[src/rtl/cdb_arbiter_pkg.sv]
// Shared CDB constants: requester indices, the reserved "no station" tag and
// default widths agreed with the issue stage and reservation stations.
package cdb_arbiter_pkg;

    localparam int CdbAdd   = 0;
    localparam int CdbMul   = 1;
    localparam int CdbMem   = 2;
    localparam int CdbNreq  = 3;

    localparam int TagNone  = 0;
    localparam int CdbTagW  = 5;
    localparam int CdbDataW = 32;

    // Round-robin successor of idx in 0..n-1; n need not be a power of two.
    function automatic int rr_next(input int idx, input int n);
        return (idx + 1 >= n) ? 0 : idx + 1;
    endfunction

endpackage

[src/rtl/cdb_arbiter_rr_pick.sv]
// Combinational round-robin picker: first eligible index searching from
// i_ptr upward modulo NREQ. Shared by CDB and issue-port arbitration.
module cdb_arbiter_rr_pick #(
    parameter int NREQ = 3,
    parameter int PW   = $clog2(NREQ)
) (
    input  logic [NREQ-1:0] i_eligible,
    input  logic [PW-1:0]   i_ptr,
    output logic [NREQ-1:0] o_grant,
    output logic [PW-1:0]   o_idx,
    output logic            o_any_grant
);

    // One extra bit so ptr + offset never wraps before the modulo fold.
    logic [PW:0] w_sum;

    always_comb begin
        o_grant     = '0;
        o_idx       = '0;
        o_any_grant = 1'b0;
        w_sum       = '0;
        for (int k = 0; k < NREQ; k++) begin
            w_sum = {1'b0, i_ptr} + (PW+1)'(k);
            if (w_sum >= (PW+1)'(NREQ)) begin
                w_sum = w_sum - (PW+1)'(NREQ);
            end
            if (!o_any_grant && i_eligible[w_sum[PW-1:0]]) begin
                o_any_grant = 1'b1;
                o_idx       = w_sum[PW-1:0];
            end
        end
        o_grant[o_idx] = o_any_grant;
    end

endmodule

[src/rtl/cdb_arbiter.sv]
// Common Data Bus owner: one holding slot per functional unit, round-robin
// pick each cycle, registered broadcast to stations and register status.
module cdb_arbiter
    import cdb_arbiter_pkg::*;
#(
    parameter int NREQ   = CdbNreq,
    parameter int TAG_W  = CdbTagW,
    parameter int DATA_W = CdbDataW
) (
    input  logic                     clk,
    input  logic                     rst,
    input  logic                     flush,
    input  logic [NREQ-1:0]          req_valid,
    input  logic [NREQ*TAG_W-1:0]    req_tag,
    input  logic [NREQ*DATA_W-1:0]   req_data,
    output logic [NREQ-1:0]          req_ready,
    output logic                     cdb_valid,
    output logic [TAG_W-1:0]         cdb_tag,
    output logic [DATA_W-1:0]        cdb_data,
    output logic [$clog2(NREQ)-1:0]  cdb_src,
    output logic                     err_tag0
);

    localparam int PW = $clog2(NREQ);

    logic [NREQ-1:0]   r_hv;
    logic [TAG_W-1:0]  r_htag  [NREQ];
    logic [DATA_W-1:0] r_hdata [NREQ];
    logic [PW-1:0]     r_ptr;

    logic              r_cdb_valid;
    logic [TAG_W-1:0]  r_cdb_tag;
    logic [DATA_W-1:0] r_cdb_data;
    logic [PW-1:0]     r_cdb_src;
    logic              r_err_tag0;

    logic [NREQ-1:0]   w_eligible;
    logic [NREQ-1:0]   w_tag0;
    logic [NREQ-1:0]   w_grant;
    logic [NREQ-1:0]   w_take;
    logic [PW-1:0]     w_win;
    logic              w_any;
    logic [PW-1:0]     w_ptr_next;

    // Tag 0 means "no station": such entries are held one cycle, never granted.
    always_comb begin
        w_eligible = '0;
        for (int i = 0; i < NREQ; i++) begin
            w_eligible[i] = r_hv[i] && (r_htag[i] != TAG_W'(TagNone));
        end
    end

    assign w_tag0 = r_hv & ~w_eligible;

    cdb_arbiter_rr_pick #(.NREQ(NREQ), .PW(PW)) u_pick (
        .i_eligible  (w_eligible),
        .i_ptr       (r_ptr),
        .o_grant     (w_grant),
        .o_idx       (w_win),
        .o_any_grant (w_any)
    );

    // A slot being broadcast this cycle may refill at the same edge.
    assign req_ready  = {NREQ{!flush}} & (~r_hv | w_grant);
    assign w_take     = req_valid & req_ready;
    assign w_ptr_next = PW'(rr_next(int'(w_win), NREQ));

    always_ff @(posedge clk) begin
        for (int i = 0; i < NREQ; i++) begin
            if (w_take[i]) begin
                r_htag[i]  <= req_tag[i*TAG_W +: TAG_W];
                r_hdata[i] <= req_data[i*DATA_W +: DATA_W];
            end
        end
    end

    always_ff @(posedge clk) begin
        if (rst) begin
            r_hv        <= '0;
            r_ptr       <= '0;
            r_cdb_valid <= 1'b0;
            r_cdb_tag   <= '0;
            r_cdb_data  <= '0;
            r_cdb_src   <= '0;
            r_err_tag0  <= 1'b0;
        end else if (flush) begin
            r_hv        <= '0;
            r_cdb_valid <= 1'b0;
            r_err_tag0  <= 1'b0;
        end else begin
            for (int i = 0; i < NREQ; i++) begin
                if (w_take[i]) begin
                    r_hv[i] <= 1'b1;
                end else if (w_grant[i] || w_tag0[i]) begin
                    r_hv[i] <= 1'b0;
                end
            end
            r_err_tag0  <= |w_tag0;
            r_cdb_valid <= w_any;
            if (w_any) begin
                r_cdb_tag  <= r_htag[w_win];
                r_cdb_data <= r_hdata[w_win];
                r_cdb_src  <= w_win;
                r_ptr      <= w_ptr_next;
            end
        end
    end

    assign cdb_valid = r_cdb_valid;
    assign cdb_tag   = r_cdb_tag;
    assign cdb_data  = r_cdb_data;
    assign cdb_src   = r_cdb_src;
    assign err_tag0  = r_err_tag0;

endmodule

[config.mk]
export PLATFORM = asap7
export DESIGN_NAME = cdb_arbiter
export DESIGN_NICKNAME = d
export VERILOG_FILES = /design/src/rtl/cdb_arbiter_pkg.sv /design/src/rtl/cdb_arbiter_rr_pick.sv /design/src/rtl/cdb_arbiter.sv
export SDC_FILE = /design/constraint.sdc
export NUM_CORES = 1
export LEC_CHECK = 0
export BUFFER_PORTS_ARGS = -buffer_cell BUFx2_ASAP7_75t_R
export CORE_UTILIZATION = 40
export CORNER = BC
export CTS_CLUSTER_SIZE = 25
export DETAILED_ROUTE_END_ITERATION = 7
export PLACE_DENSITY = 0.7
export SLEW_MARGIN = 20
export SYNTH_ARGS = -nofsm -noshare
export SYNTH_HDL_FRONTEND = slang
export SYNTH_HIERARCHICAL = 1
export SYNTH_MINIMUM_KEEP_SIZE = 0
export SYNTH_SLANG_ARGS = --single-unit
[constraint.sdc]
# times in ps, capacitances in fF
create_clock -name clk -period 360 [get_ports clk]
set_clock_uncertainty 10 [all_clocks]
set_input_delay 36 -clock clk [delete_from_list [all_inputs] [get_ports clk]]
set_output_delay 36 -clock clk [all_outputs]
set_load 5 [all_outputs]
After elaboration in Yosys (flattened, before gate mapping). Memories as Yosys holds them, arrays and structs flattened. A register that Yosys moved wholly into a read port is not among the register bits. Index checks and enable logic that the tools add are counted.

Add/sub/neg operators: 6. Order comparisons: 9. Mux-type cells: 30. Bitwise gates (word level): 8. Reduce and logical (&&, ||, !) cells: 21.

Operators by type and width (count): two-way mux 1 bit (19); nonzero test 5 bit (3); two-way mux 2 bit (7); AND 3 bit (4); less-than comparator 2 x 3 -> 1 bit (second input constant) (4); greater-or-equal comparator 3 x 2 -> 1 bit (second input constant) (3); adder 2 x 1 -> 3 bit (second input constant) (2); binary-select mux 1 bit (select 2 bit) (3); logical AND 1 bit (6); inverter 3 bit (2); nonzero test 2 bit (3); subtractor 2 bit (second input constant) (3); adder 2 x 2 -> 3 bit (second input constant) (1); zero test 1 bit (3); logical OR 1 bit (3); bitwise OR 3 bit (1); OR reduction 3 bit (1); demux 1 bit (select 2 bit) (1); greater-or-equal comparator 2 x 1 -> 1 bit (second input constant) (1); greater-or-equal comparator 2 bit (second input constant) (1); AND reduction 2 bit (1); OR reduction 2 bit (1); inverter 1 bit (1).

Register bits: 9. Memory bits (writable): 111. Output and inout port bits: 44. Word-level logic and storage cells: 83. Memories: 2.

Memories: r_hdata (depth 3, width 32, rd ports 1, clocked after Yosys merged registers in 1, wr ports 3, line cdb_arbiter.sv:28) `logic [DATA_W-1:0] r_hdata [NREQ];`; r_htag (depth 3, width 5, rd ports 4, clocked after Yosys merged registers in 1, wr ports 3, line cdb_arbiter.sv:27) `logic [TAG_W-1:0] r_htag [NREQ];`.

Longest topological paths before layout. Gate-level depths: netlist of run 1. An unclocked memory read counts as a cell.

Depth after elaboration: 22. Gate-level depth with buffers: 12. Gate-level depth less buffers: 9.

Modules after synthesis. The synthesis of run 1 kept the hierarchy.

By module, submodules not included: cdb_arbiter (times used 1, cells each 708, area an instance 96.111 um2, sequential area each 45.781 um2); cdb_arbiter_rr_pick (times used 1, cells each 14, area an instance 1.327 um2, sequential area each 0.000 um2).

Worst setup path after synthesis of run 1. Ideal clock, no wire load.

Path kind: flip-flop to flip-flop. Start: memory r_htag[0][3] (netlist bit). End: register r_cdb_data[5] (netlist: cdb_data[5]), read port of r_hdata. Library setup time: 10.1 ps. Arrival: 256.7 ps. Data required time: 339.9 ps. Setup slack: 83.2 ps. Cell stages (with the launch flop): 12. Path buffers: 3. Path through: DFFHQNx1 > AND5x1 > NOR2x1 > AO21x1 > AOI221x1 > BUFx2 > BUFx6f > BUFx6f > NAND2x1 > OA211x2 > OR3x1 > OA211x2.

RTL lines: from (decl) (line cdb_arbiter.sv:27); to (decl) (line cdb_arbiter.sv:33) `logic [DATA_W-1:0] r_cdb_data;`.

==> results.cfg, run 1 <==
[route]
post_drt_wl_per_cell_um = 1.885
drtIter0Drc = 184
drt.antenna.violating_nets = 0
dr_total_vias = 8010
wl_m3_um = 1182
drt_pass1_iterations = 4
wl_m2_um = 933
wl_um = 2437
drc = 0
m4_length_um = 227
drt-vias-per-instance = 6.195

[sta]
post-route-period-util_pct = 93.53
layout_min_cycle_time_ps = 336.7
rsz0062_at_grt = no
hold_viol_final = 0
tightest_slew_ps = 127.3
fmax_mhz = 2970
maxSlewHeadroom_pct = 60.20
tns_ps = 0
slew_violations = 0
report.final.setup_viol = 0

[die]
dieWidth_um = 17.61
core-area_sq_um = 239.3
rows = 57
dieArea_sq_um = 310.0
die_h_um = 17.61
start_util_pct = 40.71
pin_count = 161

[clock_tree]
post_cts_resize_count = 0
cts_sinks = 157
cts-root-buf = BUFx4
cts_buffers = 17
clk_path_buf_depth = 2
clk_pin_slew_worst_paths_ps = 13
clk_latency_ps = 65
cts_tree = built
htreeDepth = 4

[power]
p_leak_nw = 80.84
irDropWorstVdd_v = 0.006167
power_density_nw_per_um2 = 14690
p_total_mw = 2.014

[synthesis]
yosysSeqAreaShare_pct = 46.98
synth_cell_types = 28
synth_fp_nets = 839
synth_seq_cells = 157
ys_warn_count = 35
synth_cells = 722
syn_avg_cell_area_sq_um = 0.1350
netlist_area_sq_um = 97.44

[setup_path]
cp_slowest_cell = DFFHQNx1
rrSetupSlack_ps = 42
start_kind = flip-flop
crit_chain = AND5x1 -> NOR2x1 -> AO21x1 -> AOI221x1 -> BUFx6f -> OA21x2 -> BUFx2
cp_max_fo = 43
path_class = flip-flop to primary output
worst-r2r-cell-count = 10
r2r_start = r_htag[0][3]$_DFFE_PP_
crit_start = r_htag[0][3]$_DFFE_PP_
crit_required_ps = 314
worstPathArrival_ps = 291
r2r-end = r_hdata[2][20]$_DFFE_PP_
end_kind = primary output
max_stage_delay_ps = 45

[global_routing]
track_usage_pct = 9.046
grt_pass1_wl_um = 3517
first_global_vias = 7366
grt_overflow = 0
grt_max_degree = 76

[cells_and_area]
layoutNonFillerInstCount = 1293
fill_cells = 1170
final_common_cell = BUFx2
final_cell_area_sq_um = 137.1
diodes = 0
areaGrowthSynthToFinish_pct = 40.67
fin_nets = 1284
final_cell_mix = 470 x BUFx2, 157 x DFFHQNx1, 117 x AO21x1
drive_above_1_share_pct = 54.96

[hold_path]
hold_path.class = input port to flip-flop
worstHoldStart = req_tag[6]
hold_depth = 4
hold-path-endpoint = r_htag[1][1]$_DFFE_PP_

[run_status]
status = finished, final reports clean

[run]
cap_violations = 0

[place]
place_area_sq_um = 108.0
gp_congestion = 0.5640
post-place-cells = 952
dp_hpwl_um = 1454
numPortBuffers = 160
[worst max-delay path, delay by kind of cell, from the launching register on]
kind                   cells  cell delay [ps]
flip-flops                 1               45
buffers and inverters      2               51
AO/OA/AOI/OAI              3               67
AND/OR/NAND/NOR            2               60
[report_power, final]
part           switching [mW]  leakage [nW]  total [mW]  internal [mW]
registers              0.0588          24.8       0.838          0.779
logic                   0.181          50.1       0.439          0.258
clock network           0.282          5.95       0.737          0.455
total                   0.522          80.8        2.01           1.49
[worst max-delay path by stage]
| stage | endpoint | depth (start not counted) |
|---|---|---|
| final | req_ready[1] | 7 |
| after global routing | req_ready[1] | 7 |
| after CTS | req_ready[1] | 7 |
| after detailed placement | cdb_data[11]$_SDFFE_PP0P_ | 9 |
| after global placement | cdb_data[8]$_SDFFE_PP0P_ | 9 |
| after floorplan | cdb_data[5]$_SDFFE_PP0P_ | 11 |
[sequential cells by signal, summed over array words and instances (netlist names)]
register	cells
r_hdata	96
cdb_data	32
r_htag	15
cdb_tag	5
r_hv	3
cdb_src	2
r_ptr	2
cdb_valid	1
err_tag0	1
[logic make-up (layout without fill, tap and decap cells)]
family	after synthesis	after routing	share of synthesized area (%)
flops	157	157	46.98
compound gates	248	248	26.68
xor+xnor	1	1	0.1796
buf+inv	132	589	9.412
simple gates	184	184	16.74
[timing repair]
action,4_1_cts,5_1_grt
setup buffers,0,0
hold buffers,197,113
hold endpoints to repair,114,60
[area by class of cell]
cell class                      instances  area (sq um)  area share (%)
Inverter                               77         3.441           2.510
Timing Repair Buffer                  481         35.58           25.95
Sequential cell                       157         45.78           33.40
Tap cell                              114         3.324           2.425
Multi-Input combinational cell        433         42.49           31.00
Clock buffer                           24         5.584           4.074
Clock inverter                          7        0.8748          0.6382
[Yosys cell counts]
| cell type | count | area [sq um] |
|---|---|---|
| OR2x2 | 2 | 0.1750 |
| BUFx4f | 1 | 0.1166 |
| INVx1 | 73 | 3.193 |
| BUFx3 | 13 | 1.137 |
| XNOR2x1 | 1 | 0.1750 |
| INVx3 | 1 | 0.07290 |
| AND3x1 | 13 | 1.137 |
| NAND2x2 | 1 | 0.1458 |
| BUFx2 | 27 | 1.968 |
| OA211x2 | 30 | 3.499 |
| OA21x2 | 5 | 0.5103 |
| OR3x1 | 15 | 1.312 |
| INVx2 | 3 | 0.1750 |
| AO21x2 | 40 | 4.082 |
| NOR2x1 | 104 | 9.098 |
| BUFx12f | 4 | 1.050 |
| AOI21x1 | 28 | 3.266 |
| DFFHQNx1 | 157 | 45.78 |
| OA222x2 | 10 | 1.750 |
| NAND2x1 | 17 | 1.487 |
| AND5x1 | 3 | 0.3499 |
| AO32x1 | 1 | 0.1166 |
| OA22x2 | 16 | 2.333 |
| AND2x2 | 28 | 2.449 |
| BUFx6f | 10 | 1.458 |
| AO21x1 | 117 | 10.24 |
| AOI221x1 | 1 | 0.2041 |
| NOR3x1 | 1 | 0.1604 |
[per-stage QoR]
step | hold WS (ps) | setup WS [ps] | utilization [%]
after floorplan | 29.58 | 83.23 | -
after CTS | -23.16 | 21.43 | 53.83
after global placement | 34.80 | 50.26 | 45.13
after global routing | 0.06797 | 14.60 | 57.27
after detailed placement | 35.06 | 48.79 | 45.13
final | 2.105 | 23.30 | 57.27
[per-layer routing]
layer / GRT usage [%] / share of wire [%]
M6: 0 / 0
M5: 2.778 / 3.8
M4: 2.851 / 9.3
M7: 0 / 0
M3: 17.96 / 49
M2: 20.65 / 38
(Power assumes the default switching activity.)
==> run 2: changes to the inputs <==
Settings changed: ABC_AREA set to 1, CORE_MARGIN set to 2.
==> results.cfg, run 2 <==
[run_status]
status = finished, final reports clean

[clock_tree]
cts_buffers = 17
clk_path_buf_depth = 2
cts-root-buf = BUFx4
htreeDepth = 4
cts_sinks = 157
clk_pin_slew_worst_paths_ps = 12
clk_latency_ps = 64
cts_tree = built

[setup_path]
rrSetupSlack_ps = 31
path_class = flip-flop to primary output
critical_path.top_delay_family = simple AND/OR/NAND/NOR gates
cp_slowest_cell = DFFHQNx1
max_stage_delay_ps = 46
start_kind = flip-flop
worst-r2r-cell-count = 19
r2r-end = r_htag[0][2]$_DFFE_PP_
crit_required_ps = 314
worstPathArrival_ps = 302
end_kind = primary output
r2r_start = r_htag[2][0]$_DFFE_PP_
crit_chain = NAND3x1 -> OA21x2 -> INVx1 -> NOR3x1 -> NOR2x1 -> NAND2x1 -> NOR2x1 -> AOI21x1 -> NAND3x1 -> NOR2x2 -> NOR2x2 -> NOR2x2 -> BUFx6f -> BUFx3
cpMostUsedCell = NOR2x2
cp_max_fo = 3
path_buf_inv = 3

[power]
p_sw_mw = 0.5228
power_density_nw_per_um2 = 13990
p_total_mw = 1.985
irDropWorstVdd_v = 0.004425
switching_share_pct = 26.34
pwr-share-comb_pct = 23.5
seqPwrFrac_pct = 42.1
p_leak_nw = 87.12
p_int_mw = 1.462
pwr-share-clk_pct = 34.4

[cells_and_area]
fin_nets = 1315
final_cell_area_sq_um = 141.9
layoutNonFillerInstCount = 1324
largest-register = r_hdata
drive_above_1_share_pct = 59.09
diodes = 0
final_common_cell = BUFx2
fin_util_pct = 58.68
final_cell_mix = 468 x BUFx2, 157 x DFFHQNx1, 136 x OA21x2
areaGrowthSynthToFinish_pct = 42.56
fill_cells = 1176
largest_reg_flops = 96

[synthesis]
synth_cell_types = 28
yosysSeqAreaShare_pct = 45.99
synth_top_area_share_pct = 45.99
async_flop_share_pct = 0
synth_area_leaders = DFFHQNx1 46%, OA21x2 14%, NAND2x1 10%
yosysMostFrequentCell = DFFHQNx1
synth_area_leader_cell = DFFHQNx1
synth_seq_cells = 157
synthTopCellsByCount = 157 x DFFHQNx1, 136 x OA21x2, 114 x NAND2x1
synth_cells = 724
ys_warn_count = 35
synth-main-ff-cell = DFFHQNx1
netlist_area_sq_um = 99.55
syn_avg_cell_area_sq_um = 0.1375
synth_fp_nets = 841

[sta]
fmax_mhz = 2876
hold_viol_final = 0
post-route-period-util_pct = 96.59
tightest_slew_ps = 102.4
report.final.setup_viol = 0
layout_min_cycle_time_ps = 347.7
maxSlewHeadroom_pct = 68.00
slew_violations = 0

[place]
post-place-cells = 969
gp_congestion = 0.5645
numPortBuffers = 160
place_area_sq_um = 112.1
dp_hpwl_um = 1656

[route]
drt.antenna.violating_nets = 0
dr_total_vias = 8221
wl_m2_um = 969
drt-vias-per-instance = 6.209
wl_um = 2522
drc = 0
m4_length_um = 237
post_drt_wl_per_cell_um = 1.905
drtIter0Drc = 164
drt_pass1_iterations = 4
wl_m3_um = 1184

[hold_path]
hold_depth = 4
hold-path-endpoint = r_hdata[0][29]$_DFFE_PP_
worstHoldStart = req_data[29]
hold_path.class = input port to flip-flop

[die]
rows = 57
pin_count = 161
die_h_um = 19.78
core-area_sq_um = 241.8
dieArea_sq_um = 391.1
dieWidth_um = 19.78
start_util_pct = 41.16

[global_routing]
grt_pass1_wl_um = 3767
grt_max_degree = 42
first_global_vias = 7370
grt_overflow = 0
track_usage_pct = 7.486

[run]
cap_violations = 0
run 2: changes by cell type after synthesis, sizes merged, moves of 11 or more:
cell,previous run,this run
AND2,28,1
AO21,157,40
AOI21,28,44
AOI22,0,11
NAND2,18,117
NOR2,104,38
OA21,5,136
OA211,30,0
OAI21,0,12
OR3,15,1
run 2: timing repair:
| action | 4_1_cts | 5_1_grt |
|---|---|---|
| gates resized for setup | 2 | 3 |
| pin swaps | 5 | 8 |
| hold buffers | 203 | 103 |
| endpoints found under the hold margin | 111 | 45 |
| setup buffers | 9 | 9 |
| gates cloned | 0 | 0 |
| endpoints found under the setup margin | 1 | 1 |
run 2: layout make-up:
class	count	area (sq um)	share of cell area, %
clock inverter	5	0.4666	0.3287
clock buffer	26	5.278	3.719
tap	114	3.324	2.342
multi-input combinational	449	46.31	32.63
timing repair buffer	503	37.57	26.47
sequential	157	45.78	32.26
inverter	70	3.193	2.250
run 2: through the flow:
step / worst slack [ps] / setup TNS, ps / hold slack (ps)
5_1_grt: -0.6218 / -0.6218 / -0.1676
3_5_place_dp: 38.30 / 0 / 34.32
4_1_cts: 0.2504 / 0 / -23.83
6_report: 12.29 / 0 / 3.035
3_3_place_gp: 41.26 / 0 / 34.26
2_1_floorplan: 42.63 / 0 / 31.57
run 2: cells by family (layout without fill, tap and decap cells):
family / Yosys count / after routing / share of synthesized area [%]
compound gates: 269 / 269 / 29.44
buf+inv: 118 / 604 / 7.733
flops: 157 / 157 / 45.99
simple gates: 179 / 179 / 16.67
xor+xnor: 1 / 1 / 0.1757
run 2: worst max-delay path by stage:
| stage | start | end | cells after the start |
|---|---|---|---|
| 4_1_cts | r_htag[0][3]$_DFFE_PP_ | req_ready[0] | 13 |
| 2_1_floorplan | r_htag[1][3]$_DFFE_PP_ | cdb_tag[4]$_SDFFE_PP0P_ | 17 |
| 5_1_grt | r_htag[2][0]$_DFFE_PP_ | req_ready[0] | 15 |
| 3_3_place_gp | r_htag[2][4]$_DFFE_PP_ | r_hdata[0][30]$_DFFE_PP_ | 17 |
| 3_5_place_dp | r_htag[1][3]$_DFFE_PP_ | r_hdata[0][29]$_DFFE_PP_ | 16 |
| 6_report | r_htag[1][1]$_DFFE_PP_ | req_ready[0] | 14 |
run 2: routing by layer:
metal | vias up | part of all wire [%] | track usage (%)
M1 | 3344 | - | -
M2 | 4349 | 38 | 16.36
M3 | 431 | 47 | 14.39
M4 | 97 | 9.4 | 3.177
M5 | 0 | 5.2 | 2.782
M6 | 0 | 0 | 0
M7 | - | 0 | 0
run 2: power by group through the flow:
stage	clock network (mW)	logic [mW]	registers, mW
3_3_place_gp	0	0.345	0.856
2_1_floorplan	0	0.289	0.850
5_1_grt	0.708	0.485	0.840
6_report	0.683	0.466	0.836
4_1_cts	0.689	0.432	0.836
3_5_place_dp	0	0.347	0.856
run 2: worst min-delay path: stages:
cell    delay [ps]
BUFx2           11
BUFx2           12
BUFx2           12
OA21x2          16
